**src/rtl/color_mask_pkg.sv**
```systemverilog
// Shared pixel/range types and counter sizing for the streaming colour-mask pipeline.
package color_mask_pkg;

  localparam int N_CH = 3;
  localparam int CH_W = 8;

  typedef logic [N_CH-1:0][CH_W-1:0] pixel_t;

  typedef struct packed {
    pixel_t lower;
    pixel_t upper;
  } range_t;

  function automatic int cnt_width(input int height, input int length);
    return $clog2(height * length + 1);
  endfunction

endpackage

```
**src/rtl/color_range_cmp.sv**
```systemverilog
// One colour-box test: per-channel inclusive bounds check, forced low when the box is disabled.
module color_range_cmp
  import color_mask_pkg::*;
(
  input  pixel_t            i_pixel,
  input  range_t            i_range,
  input  logic              i_en,
  output logic [N_CH-1:0]   o_in_range
);

  always_comb begin
    o_in_range = '0;
    for (int c = 0; c < N_CH; c++) begin
      o_in_range[c] = i_en && (i_pixel[c] >= i_range.lower[c]) && (i_pixel[c] <= i_range.upper[c]);
    end
  end

endmodule

```
**src/rtl/stream_color_mask.sv**
```systemverilog
// Two-stage valid/ready pipeline producing a per-pixel colour-box mask, with frame geometry
// tracking, per-frame match counting and a frame-done pulse.
module stream_color_mask
  import color_mask_pkg::*;
#(
  parameter int N_RANGES = 2,
  parameter int HEIGHT   = 2,
  parameter int LENGTH   = 4,
  parameter int CNT_W    = cnt_width(HEIGHT, LENGTH)
) (
  input  logic                       clk,
  input  logic                       rst_n,
  input  pixel_t [N_RANGES-1:0]      cfg_lower,
  input  pixel_t [N_RANGES-1:0]      cfg_upper,
  input  logic   [N_RANGES-1:0]      cfg_range_en,
  input  logic                       cfg_invert,
  input  logic                       s_valid,
  output logic                       s_ready,
  input  pixel_t                     s_pixel,
  input  logic                       s_sof,
  input  logic                       s_eol,
  output logic                       m_valid,
  input  logic                       m_ready,
  output logic                       m_mask,
  output logic                       m_sof,
  output logic                       m_eol,
  output logic                       frame_done,
  output logic [CNT_W-1:0]           match_count,
  output logic                       frame_error
);

  localparam int COL_W = $clog2(LENGTH + 1);
  localparam int ROW_W = $clog2(HEIGHT + 1);
  localparam logic [COL_W-1:0] LAST_COL = COL_W'(LENGTH - 1);
  localparam logic [ROW_W-1:0] LAST_ROW = ROW_W'(HEIGHT - 1);

  logic                             r_alive;
  range_t [N_RANGES-1:0]            r_range_sh;
  logic   [N_RANGES-1:0]            r_en_sh;
  logic                             r_inv_sh;
  range_t [N_RANGES-1:0]            w_range;
  logic   [N_RANGES-1:0]            w_en;
  logic                             w_inv;
  logic   [N_RANGES-1:0][N_CH-1:0]  w_cmp;
  logic                             w_s2_ready, w_s1_load, w_acc, w_take_cfg, w_out;

  logic [COL_W-1:0]                 r_col, w_pos_col;
  logic [ROW_W-1:0]                 r_row, w_pos_row;
  logic                             r_framed, r_complete, r_frame_err;
  logic                             w_last, w_sof_err, w_eol_err;

  logic [N_RANGES-1:0][N_CH-1:0]    r_cmp_p1;
  logic                             r_vld_p1, r_inv_p1, r_sof_p1, r_eol_p1, r_last_p1;
  logic                             w_match_p1;
  logic                             r_vld_p2, r_mask_p2, r_match_p2, r_sof_p2, r_eol_p2, r_last_p2;

  logic [CNT_W-1:0]                 r_run, r_match_cnt, w_base, w_sum;
  logic                             r_frame_done;

  assign w_s2_ready = !r_vld_p2 || m_ready;
  assign w_s1_load  = !r_vld_p1 || w_s2_ready;
  assign s_ready    = r_alive && w_s1_load;
  assign w_acc      = s_valid && s_ready;
  assign w_take_cfg = w_acc && s_sof;
  assign w_out      = r_vld_p2 && m_ready;

  // The SOF beat itself must see the new configuration, so bypass the shadow on that beat.
  always_comb begin
    w_range = r_range_sh;
    w_en    = r_en_sh;
    w_inv   = r_inv_sh;
    if (w_take_cfg) begin
      for (int r = 0; r < N_RANGES; r++) begin
        w_range[r] = range_t'({cfg_lower[r], cfg_upper[r]});
      end
      w_en  = cfg_range_en;
      w_inv = cfg_invert;
    end
  end

  for (genvar r = 0; r < N_RANGES; r++) begin : g_rng
    color_range_cmp u_cmp (
      .i_pixel    (s_pixel),
      .i_range    (w_range[r]),
      .i_en       (w_en[r]),
      .o_in_range (w_cmp[r])
    );
  end

  always_comb begin
    w_pos_col = s_sof ? '0 : r_col;
    w_pos_row = s_sof ? '0 : r_row;
    w_last    = (s_sof || r_framed) && (w_pos_row == LAST_ROW) && (w_pos_col == LAST_COL);
    w_sof_err = s_sof && r_framed && !r_complete && ((r_row != '0) || (r_col != '0));
    w_eol_err = s_eol && (w_pos_col != LAST_COL);
  end

  always_ff @(posedge clk or negedge rst_n) begin
    if (!rst_n) begin
      r_alive     <= 1'b0;
      r_range_sh  <= '0;
      r_en_sh     <= '0;
      r_inv_sh    <= 1'b0;
      r_col       <= '0;
      r_row       <= '0;
      r_framed    <= 1'b0;
      r_complete  <= 1'b0;
      r_frame_err <= 1'b0;
    end else begin
      r_alive <= 1'b1;
      if (w_take_cfg) begin
        r_range_sh <= w_range;
        r_en_sh    <= w_en;
        r_inv_sh   <= w_inv;
      end
      if (w_acc) begin
        r_framed <= r_framed | s_sof;
        if (s_eol) begin
          r_col <= '0;
          r_row <= w_pos_row + 1'b1;
        end else begin
          r_col <= w_pos_col + 1'b1;
          r_row <= w_pos_row;
        end
        if (w_last)     r_complete <= 1'b1;
        else if (s_sof) r_complete <= 1'b0;
        if (s_sof)                       r_frame_err <= w_sof_err || w_eol_err;
        else if (w_eol_err || !r_framed) r_frame_err <= 1'b1;
      end
    end
  end

  // ---- S1: per-range / per-channel compare bits ----
  always_ff @(posedge clk) begin
    if (w_acc) begin
      r_cmp_p1  <= w_cmp;
      r_inv_p1  <= w_inv;
      r_sof_p1  <= s_sof;
      r_eol_p1  <= s_eol;
      r_last_p1 <= w_last;
    end
  end

  always_comb begin
    w_match_p1 = 1'b0;
    for (int r = 0; r < N_RANGES; r++) begin
      if (&r_cmp_p1[r]) w_match_p1 = 1'b1;
    end
  end

  // ---- S2: OR-reduce, polarity select, output register ----
  always_ff @(posedge clk or negedge rst_n) begin
    if (!rst_n) begin
      r_vld_p1   <= 1'b0;
      r_vld_p2   <= 1'b0;
      r_mask_p2  <= 1'b0;
      r_match_p2 <= 1'b0;
      r_sof_p2   <= 1'b0;
      r_eol_p2   <= 1'b0;
      r_last_p2  <= 1'b0;
    end else begin
      if (w_s1_load)  r_vld_p1 <= w_acc;
      if (w_s2_ready) r_vld_p2 <= r_vld_p1;
      if (w_s2_ready && r_vld_p1) begin
        r_mask_p2  <= ~(w_match_p1 ^ r_inv_p1);
        r_match_p2 <= w_match_p1;
        r_sof_p2   <= r_sof_p1;
        r_eol_p2   <= r_eol_p1;
        r_last_p2  <= r_last_p1;
      end
    end
  end

  // An output SOF restarts the running count so stray pre-frame beats never leak into it.
  assign w_base = r_sof_p2 ? '0 : r_run;
  assign w_sum  = w_base + CNT_W'(r_match_p2);

  always_ff @(posedge clk or negedge rst_n) begin
    if (!rst_n) begin
      r_run        <= '0;
      r_match_cnt  <= '0;
      r_frame_done <= 1'b0;
    end else begin
      r_frame_done <= 1'b0;
      if (w_out) begin
        if (r_last_p2) begin
          r_match_cnt  <= w_sum;
          r_run        <= '0;
          r_frame_done <= 1'b1;
        end else begin
          r_run <= w_sum;
        end
      end
    end
  end

  assign m_valid     = r_vld_p2;
  assign m_mask      = r_mask_p2;
  assign m_sof       = r_sof_p2;
  assign m_eol       = r_eol_p2;
  assign frame_done  = r_frame_done;
  assign match_count = r_match_cnt;
  assign frame_error = r_frame_err;

endmodule

```
**config.mk**
```make
export PLATFORM = ihp-sg13g2
export DESIGN_NAME = stream_color_mask
export DESIGN_NICKNAME = d
export VERILOG_FILES = /design/src/rtl/color_mask_pkg.sv /design/src/rtl/color_range_cmp.sv /design/src/rtl/stream_color_mask.sv
export SDC_FILE = /design/constraint.sdc
export NUM_CORES = 1
export LEC_CHECK = 0
export BUFFER_PORTS_ARGS = -buffer_cell sg13g2_buf_2
export CAP_MARGIN = 20
export CORE_ASPECT_RATIO = 0.8
export CORE_UTILIZATION = 25
export DETAILED_ROUTE_END_ITERATION = 6
export PLACE_DENSITY = 0.51
export SLEW_MARGIN = 25
export SYNTH_ARGS = -nofsm -noshare
export SYNTH_HDL_FRONTEND = slang
export SYNTH_SLANG_ARGS = --single-unit
```
**constraint.sdc**
```tcl
create_clock -name clk -period 2.6 [get_ports clk]
set_clock_uncertainty 0.15 [all_clocks]
set_input_delay 0.52 -clock clk [delete_from_list [all_inputs] [get_ports clk]]
set_output_delay 0.52 -clock clk [all_outputs]
set_load 0.005 [all_outputs]
```
==> metrics.md, run 1 <==
| Metric | Value |
|---|---|
| Core ar. | `58700 sq um` |
| Main area contributors after synthesis | `dfrbpq_1 (44%), mux2_1 (6.8%), o21ai_1 (5.4%)` |
| Most frequent CP cell | `buf_1` |
| First-pass GRT wire length | `55600 microns` |
| # hold bufs at CTS | `0` |
| Pwr Total | `7140 uW` |
| Reg-to-Reg Start | `m_valid` |
| Max Cap Viol | `0` |
| PD cells | `404 nW/um^2` |
| Final Hold Fails | `0` |
| Num rows | `57` |
| Global route total overflow | `0` |
| Sw frac | `21.3%` |
| Initial antenna violation count | `0` |
| DR vias | `roughly 7400` |
| Lkg Pwr | `roughly 2.7 uW` |
| Fin area | `~18000 sq um` |
| RR Endpoint | `r_cmp_p1[3]` |
| Post-synth top area share | `44.0%` |
| Normalized max-slew margin | `86.8%` |
| Count of clock tree sinks | `134` |
| DR WL/cell | `31.2 microns` |
| CTS H-tree depth | `5` |
| Wl on Metal2 | `17800 microns` |
| Hold_sp | `match_count[2]` |
| Critical-path top delay cell | `nand2_1` |
| RSZ-0062 raised after global routing | `no` |
| WL final | `36600 microns` |
| Antenna cells | `0` |
| CTS max path bufs | `3` |
| Die area | `roughly 78000 sq um` |
| Worst reg2reg path depth | `13` |
| FF/Latch Area | `6560 sq um` |
| Syn Area/Cell | `between 15 and 20 sq um` |
| Hold path cells | `2` |
| 1st-pass router iterations | `7` |
| P&R area growth vs syn | `18.6%` |
| P_int | `around 5600 uW` |
| WP data arrival | `2.24 ns` |
| Nature of the critical path endpoint | `flip-flop` |
| Kind of start point of the critical path | `input port` |
| R2R setup slack | `0.48 ns` |
| Crit Path Max Fanout | `8` |
| Cells after Synth | `between 900 and 1000` |
| Area of the multi-input gates | `7020 sq um` |
| Tot GR Track Use | `approximately 6.2%` |
| Die Width | `308 microns` |
| First DRT Iteration DRCs | `342` |
| Syn. warnings | `1` |
| Largest net degree at the start of global routing | `17` |
| Final setup vio count | `0` |
| Post_cts resized | `0` |
| Drt drc | `0` |
| Yosys reg bits | `134` |
| Initial cell density of the core | `25.4%` |
| Area of placed instances | `16200 sq um` |
| Top cell type by total area after synthesis | `dfrbpq_1` |
| CP required | `2.71 ns` |
| Clock Pin Slew Worst Setup and Hold Paths | `0.03 ns` |
| I/O Buffers | `139` |
| Comb pwr share | `15.2%` |
| Detail Route Antenna Nets | `0` |
| Share of cells above drive strength 1 | `18.5%` |
| Max-fanout violation count | `1` |
| N_taps | `0` |
| DP Wirelength | `29800 microns` |
| CTS root buf | `buf_8` |
| Register area share after synthesis | `44.0%` |
| Fmax | `468 MHz` |
| Failing checks | `max-fanout violations` |
| Post-synth design cell area | `14900 sq um` |
| Worst path cell trace | `buf_2 -> nand3b_1 -> buf_2 -> buf_1 -> and2_1 -> nand2_1 -> buf_1 -> buf_1 -> nor4_1 -> a21o_1` |
| Routability cong. | `0.517` |
| Metal3 Wirelength | `approximately 18000 microns` |
| Psw | `approximately 1500 uW` |
| Clock power share | `36.7%` |
| Most frequent cells in the layout | `buf_2 (153), dfrbpq_1 (134), inv_1 (97), o21ai_1 (89), a21oi_1 (75)` |
| Post-CTS Setup Bufs | `0` |
| Commonest non-fill, non-tap cell in the layout | `buf_2` |
| Status | `complete, but fails checks` |
| CTS tree | `built` |
| VDD IR-drop max | `roughly 0.013 V` |
| Hold endpoint | `match_count[2]` |
| Number of distinct library cells after synthesis | `37` |
| Fillers | `3947` |
| Sequential share of power | `48.1%` |
| Slew @ Worst Pin | `0.332 ns` |
| Skew-Pair Late Insertion Delay | `0.37 ns` |
| CTS buffer count | `49` |
| Slew Viols, Final | `0` |
| Die Y | `254 microns` |
| Vias in the first global route | `slightly below 8000` |
| # IOs | `140` |
| Max incr delay on CP | `0.27 ns` |
| Via/cell ratio | `about 6.3` |
| Metal4 WL | `415 microns` |
| WS Path Type | `input port to flip-flop` |
| Min Tclk post-route | `2.14 ns` |
| Hold Path Class | `flip-flop to flip-flop` |
| Final worst-path cycle share | `82.2%` |
| Final nets | `1301` |
==> registers in the layout, indices dropped and copies added, names as in the netlist, 2 cells and up <==
register and flops:
match_count 4, r_col 3, r_en_sh 2, r_row 2
r_range_sh 96, r_run 4, r_cmp_p1 6
==> synth_stat cells, drive strengths merged <==
master	count
tiehi	1
a221oi	23
or3	2
nand3b	4
and4	1
nor4	9
nand4	19
inv	91
nor3	29
and2	19
xor2	10
a22oi	26
nand2b	15
mux2	58
buf	62
nor2	38
and3	25
o21ai	89
nand2	74
a21oi	79
dfrbpq	134
nand3	44
xnor2	26
a21o	41
or2	16
or4	1
nor2b	9
==> worst max path at each step <==
stage	from	to	slack, ns	cells past startpoint
6_report	m_ready	r_complete	0.46	10
5_1_grt	m_valid	r_cmp_p1[3]	0.21	13
4_1_cts	m_valid	r_complete	0.38	9
3_5_place_dp	m_ready	r_last_p1	-0.0006	10
3_3_place_gp	m_ready	r_complete	0.008	10
2_1_floorplan	s_sof	r_cmp_p1[5]	0.49	13
==> cell type report <==
class	instances	share of cell area, %
multi-input combinational	657	39.7
tie	11	0.451
clock buffer	49	8.50
clock inverter	6	0.185
timing repair buffer	228	11.3
sequential	134	37.1
inverter	91	2.80
==> layer usage <==
metal   global-route usage [%]  vias up  share of wire, %
Metal3                    11.5       91                50
Metal2                    13.4     3419                48
Metal1                       -     3845                 -
Metal4                       0        0               1.1
Metal5                       0        -                 0
==> power by group through the flow <==
stage / Combinational (uW) / Clock, uW / Sequential [uW]
floorplan: 812 / 0 / 3390
global placement: 1080 / 0 / 3460
detailed placement: 1090 / 0 / 3460
CTS: 1090 / 2650 / 3440
global route: 1230 / 2760 / 3470
finish: 1090 / 2620 / 3440
==> worst max-delay path, delay by kind of cell <==
kind            cells  cell delay [ns]
compound gates      1             0.12
buf+inv             5             0.84
simple gates        4             0.75
==> per-stage QoR <==
step                setup WS [ns]  cells  hold WS (ns)  utilization [%]  setup TNS [ns]
finish                      0.463   1176         0.130             30.1               0
global route                0.213   1176         0.150             30.1               0
CTS                         0.375   1176         0.136             30.1               0
detailed placement      -0.000568   1121         0.129             27.5       -0.000568
global placement          0.00752   1121         0.125             27.5               0
floorplan                   0.491    955         0.112                -               0
==> cell families (layout without fill, tap and decap cells) <==
kind of cell / Yosys count / in the layout / synth area share [%]
AO/OA/AOI/OAI: 258 / 258 / 18.0
XOR/XNOR: 36 / 36 / 3.50
buffers and inverters: 153 / 374 / 8.89
flip-flops: 134 / 134 / 44.0
multiplexers: 58 / 58 / 7.08
other: 1 / 11 / 0.0486
AND/OR/NAND/NOR: 305 / 305 / 18.5
Power figures use the tool's default switching activity.
==> run 2, diff against run 1 <==
- ABC_AREA: default -> 1
- PLACE_DENSITY: 0.51 -> 0.52
- clock period: 2.6 -> 2.2 ns (I/O delays scaled with it)
==> metrics.md, run 2 <==
| Metric | Value |
|---|---|
| Top Registers | `r_range_sh (96), r_cmp_p1 (6)` |
| Status | `complete, but fails checks` |
| Top cell type by total area after synthesis | `dfrbpq_1` |
| Register area share after synthesis | `47.6% (+3.6 points)` |
| FF/Latch Area | `6560 sq um (unchanged)` |
| WS Path Type | `flip-flop to flip-flop` |
| Slew Viols, Final | `0 (unchanged)` |
| Count of clock tree sinks | `134 (unchanged)` |
| Core ar. | `54500 sq um (-7.2%)` |
| Non-filler instance count after layout | `1286 (+9.4%)` |
| P_int | `6470 uW (+15%)` |
| First DRT Iteration DRCs | `252 (-26%)` |
| PD cells | `473 nW/um^2 (+17%)` |
| Post-synth design cell area | `13800 sq um (-7.6%)` |
| Nature of the critical path endpoint | `flip-flop` |
| Number of distinct library cells after synthesis | `33 (-11%)` |
| First-pass GRT wire length | `51100 microns (-8.0%)` |
| Number of flip-flops in the largest register | `96 (unchanged)` |
| Worst path buffer plus inverter count | `2 (-3)` |
| Pwr Total | `8160 uW (+14%)` |
| WL final | `33200 microns (-9.3%)` |
| Post-synth top area share | `47.6% (+3.6 points)` |
| RSZ-0062 raised after global routing | `no` |
| Most common cell in the synthesized netlist | `nand2_1` |
| Final Hold Fails | `0 (unchanged)` |
| I/O Buffers | `139 (unchanged)` |
| 1st-pass router iterations | `4 (-3)` |
| Most frequent cells in the layout | `nand2_1 (274), buf_2 (151), inv_1 (135), dfrbpq_1 (134), buf_1 (100)` |
| Cells after Synth | `986 (+4.3%)` |
| CTS tree | `built` |
| Layout Utilization | `31.7% (+1.5 points)` |
| Syn Area/Cell | `14.0 sq um (-11%)` |
| Final setup vio count | `0 (unchanged)` |
| CP delay by family, top | `simple AND/OR/NAND/NOR gates` |
| Post-CTS Setup Bufs | `0 (unchanged)` |
| Global route total overflow | `0 (unchanged)` |
| Clock power share | `38.3% (+1.6 points)` |
| Max-fanout violation count | `1 (unchanged)` |
| Fillers | `3710 (-6.0%)` |
| DR vias | `6866 (-6.6%)` |
| Comb pwr share | `13.9% (-1.3 points)` |
| Max Cap Viol | `0 (unchanged)` |
| Initial antenna violation count | `0 (unchanged)` |
| Sw frac | `20.7% (-0.65 points)` |
| Initial cell density of the core | `25.3% (-0.090 points)` |
| Largest net degree at the start of global routing | `17 (unchanged)` |
| Synth Flop Type | `dfrbpq_1` |
| # IOs | `140 (unchanged)` |
| Sequential share of power | `47.9% (-0.2 points)` |
| Antenna cells | `0 (unchanged)` |
| Tot GR Track Use | `6.07% (-0.12 points)` |
| Crit Path Max Fanout | `8 (unchanged)` |
| Final worst-path cycle share | `86.7%` |
| Normalized max-slew margin | `88.6% (+1.9 points)` |
| Main area contributors after synthesis | `dfrbpq_1 (48%), nand2_1 (14%), o21ai_1 (6.2%)` |
| P&R area growth vs syn | `25.1%` |
| CTS H-tree depth | `5 (unchanged)` |
| N_taps | `0 (unchanged)` |
| Detail Route Antenna Nets | `0 (unchanged)` |
| Die Width | `298 microns (-3.4%)` |
| Commonest non-fill, non-tap cell in the layout | `nand2_1` |
| WP data arrival | `2.01 ns (-0.23 ns)` |
| DP Wirelength | `26800 microns (-10%)` |
| Final hold slack | `0.0993 ns (-0.0310 ns)` |
| CP required | `2.30 ns (-0.41 ns)` |
| Clock Pin Slew Worst Setup and Hold Paths | `0.03 ns (about the same)` |
| Kind of start point of the critical path | `flip-flop` |
| Share of cells above drive strength 1 | `19.4% (+0.90 points)` |
| Lkg Pwr | `2.41 uW (-9.3%)` |
| CTS buffer count | `49 (unchanged)` |
| Dpl cells | `1231 (+9.8%)` |
| Num rows | `55 (-3.5%)` |
| Routability cong. | `0.495 (-4.3%)` |
| Via/cell ratio | `5.34 (-15%)` |
| Max incr delay on CP | `0.23 ns (-0.04 ns)` |
| Hold Path Class | `input port to flip-flop` |
| Die area | `72900 sq um (-6.6%)` |
| CTS max path bufs | `3 (unchanged)` |
| CTS root buf | `buf_8` |
| Syn. warnings | `1 (unchanged)` |
| Critical-path top delay cell | `nand4_1` |
| Slew @ Worst Pin | `0.285 ns (-0.0470 ns)` |
| Largest Register | `r_range_sh` |
| Worst path cell trace | `nand3_1 -> nand4_1 -> buf_4 -> buf_1 -> o21ai_1 -> nor2_1 -> a21oi_1 -> nand2_2 -> nor2_2 -> nand3_1 -> a21oi_2 -> nand2_2 -> nand2_1` |
| Drt drc | `0 (unchanged)` |
| Psw | `1690 uW (+11%)` |
| Min Tclk post-route | `around 1.9 ns` |
| Post_cts resized | `0 (unchanged)` |
| # hold bufs at CTS | `0 (unchanged)` |
| Fmax | `524 MHz` |
| Vias in the first global route | `7492 (-5.0%)` |
| Final nets | `1411 (+8.5%)` |
| Failing checks | `max-fanout violations` |
| Die Y | `245 microns (-3.3%)` |
| Commonest cells in the synthesized netlist | `nand2_1 (274), dfrbpq_1 (134), inv_1 (129)` |
| Area of the multi-input gates | `5870 sq um (-16%)` |
| VDD IR-drop max | `0.0114 V (-10%)` |
| DR WL/cell | `25.9 microns (-17%)` |
| Yosys reg bits | `134 (unchanged)` |
| Skew-Pair Late Insertion Delay | `0.37 ns (about the same)` |
run 2: power groups by stage:
stage               Clock, uW  Sequential, uW  Combinational (uW)
floorplan                   0            3900                 732
global placement            0            3930                1140
detailed placement          0            3930                1140
CTS                      3160            3910                1150
global route             3290            3930                1300
finish                   3120            3900                1130
run 2: final timing paths:
kind	from	endpoint	slack, ns	depth (start not counted)
setup / recovery	m_valid	r_cmp_p1[2]	0.29	13
hold / removal	cfg_upper[34]	r_range_sh[58]	0.1	3
setup reg to reg	m_valid	r_cmp_p1[2]	0.29	13
hold reg to reg	m_eol	m_eol	0.14	2
max in group asynchronous	rst_n	r_range_sh[60]	1.12	4
min in group asynchronous	rst_n	r_range_sh[3]	0.19	1
run 2: layer usage:
layer | part of all wire (%) | routed length, microns | GRT usage (%) | up-vias
Metal1 | - | - | - | 3785
Metal2 | 50 | 16600 | 13.5 | 3029
Metal5 | 0 | 0 | 0 | -
Metal3 | 49 | 16400 | 11.0 | 52
Metal4 | 0.87 | 288 | 0 | 0
run 2: final cells by class:
| type | instances | area share, % |
|---|---|---|
| timing repair buffer | 266 | 14.2 |
| sequential | 134 | 38.0 |
| tie | 11 | 0.463 |
| clock buffer | 49 | 8.72 |
| multi-input combinational | 686 | 34.0 |
| inverter | 134 | 4.30 |
| clock inverter | 6 | 0.189 |
run 2: cell families (layout without fill, tap and decap cells):
kind of cell / after synthesis / count (layout) / share of synthesized area, %
other cells: 1 / 11 / 0.0526
buf+inv: 165 / 455 / 9.76
flops: 134 / 134 / 47.6
simple gates: 519 / 519 / 30.2
xor+xnor: 8 / 8 / 0.842
compound gates: 150 / 150 / 10.4
mux: 9 / 9 / 1.18
run 2: stage by stage:
step / TNS (ns) / instance area (sq um) / worst slack [ns]
2_1_floorplan: 0 / 13900 / 0.385
3_3_place_gp: -0.540 / 15700 / -0.168
3_5_place_dp: -0.529 / 15700 / -0.151
4_1_cts: 0 / 17300 / 0.157
5_1_grt: 0 / 17300 / 0.000207
6_report: 0 / 17300 / 0.293
run 2: worst min-delay path: cells and delay by family:
| kind | cells | cell delay, ns |
|---|---|---|
| simple gates | 2 | 0.08 |
| buf+inv | 1 | 0.06 |
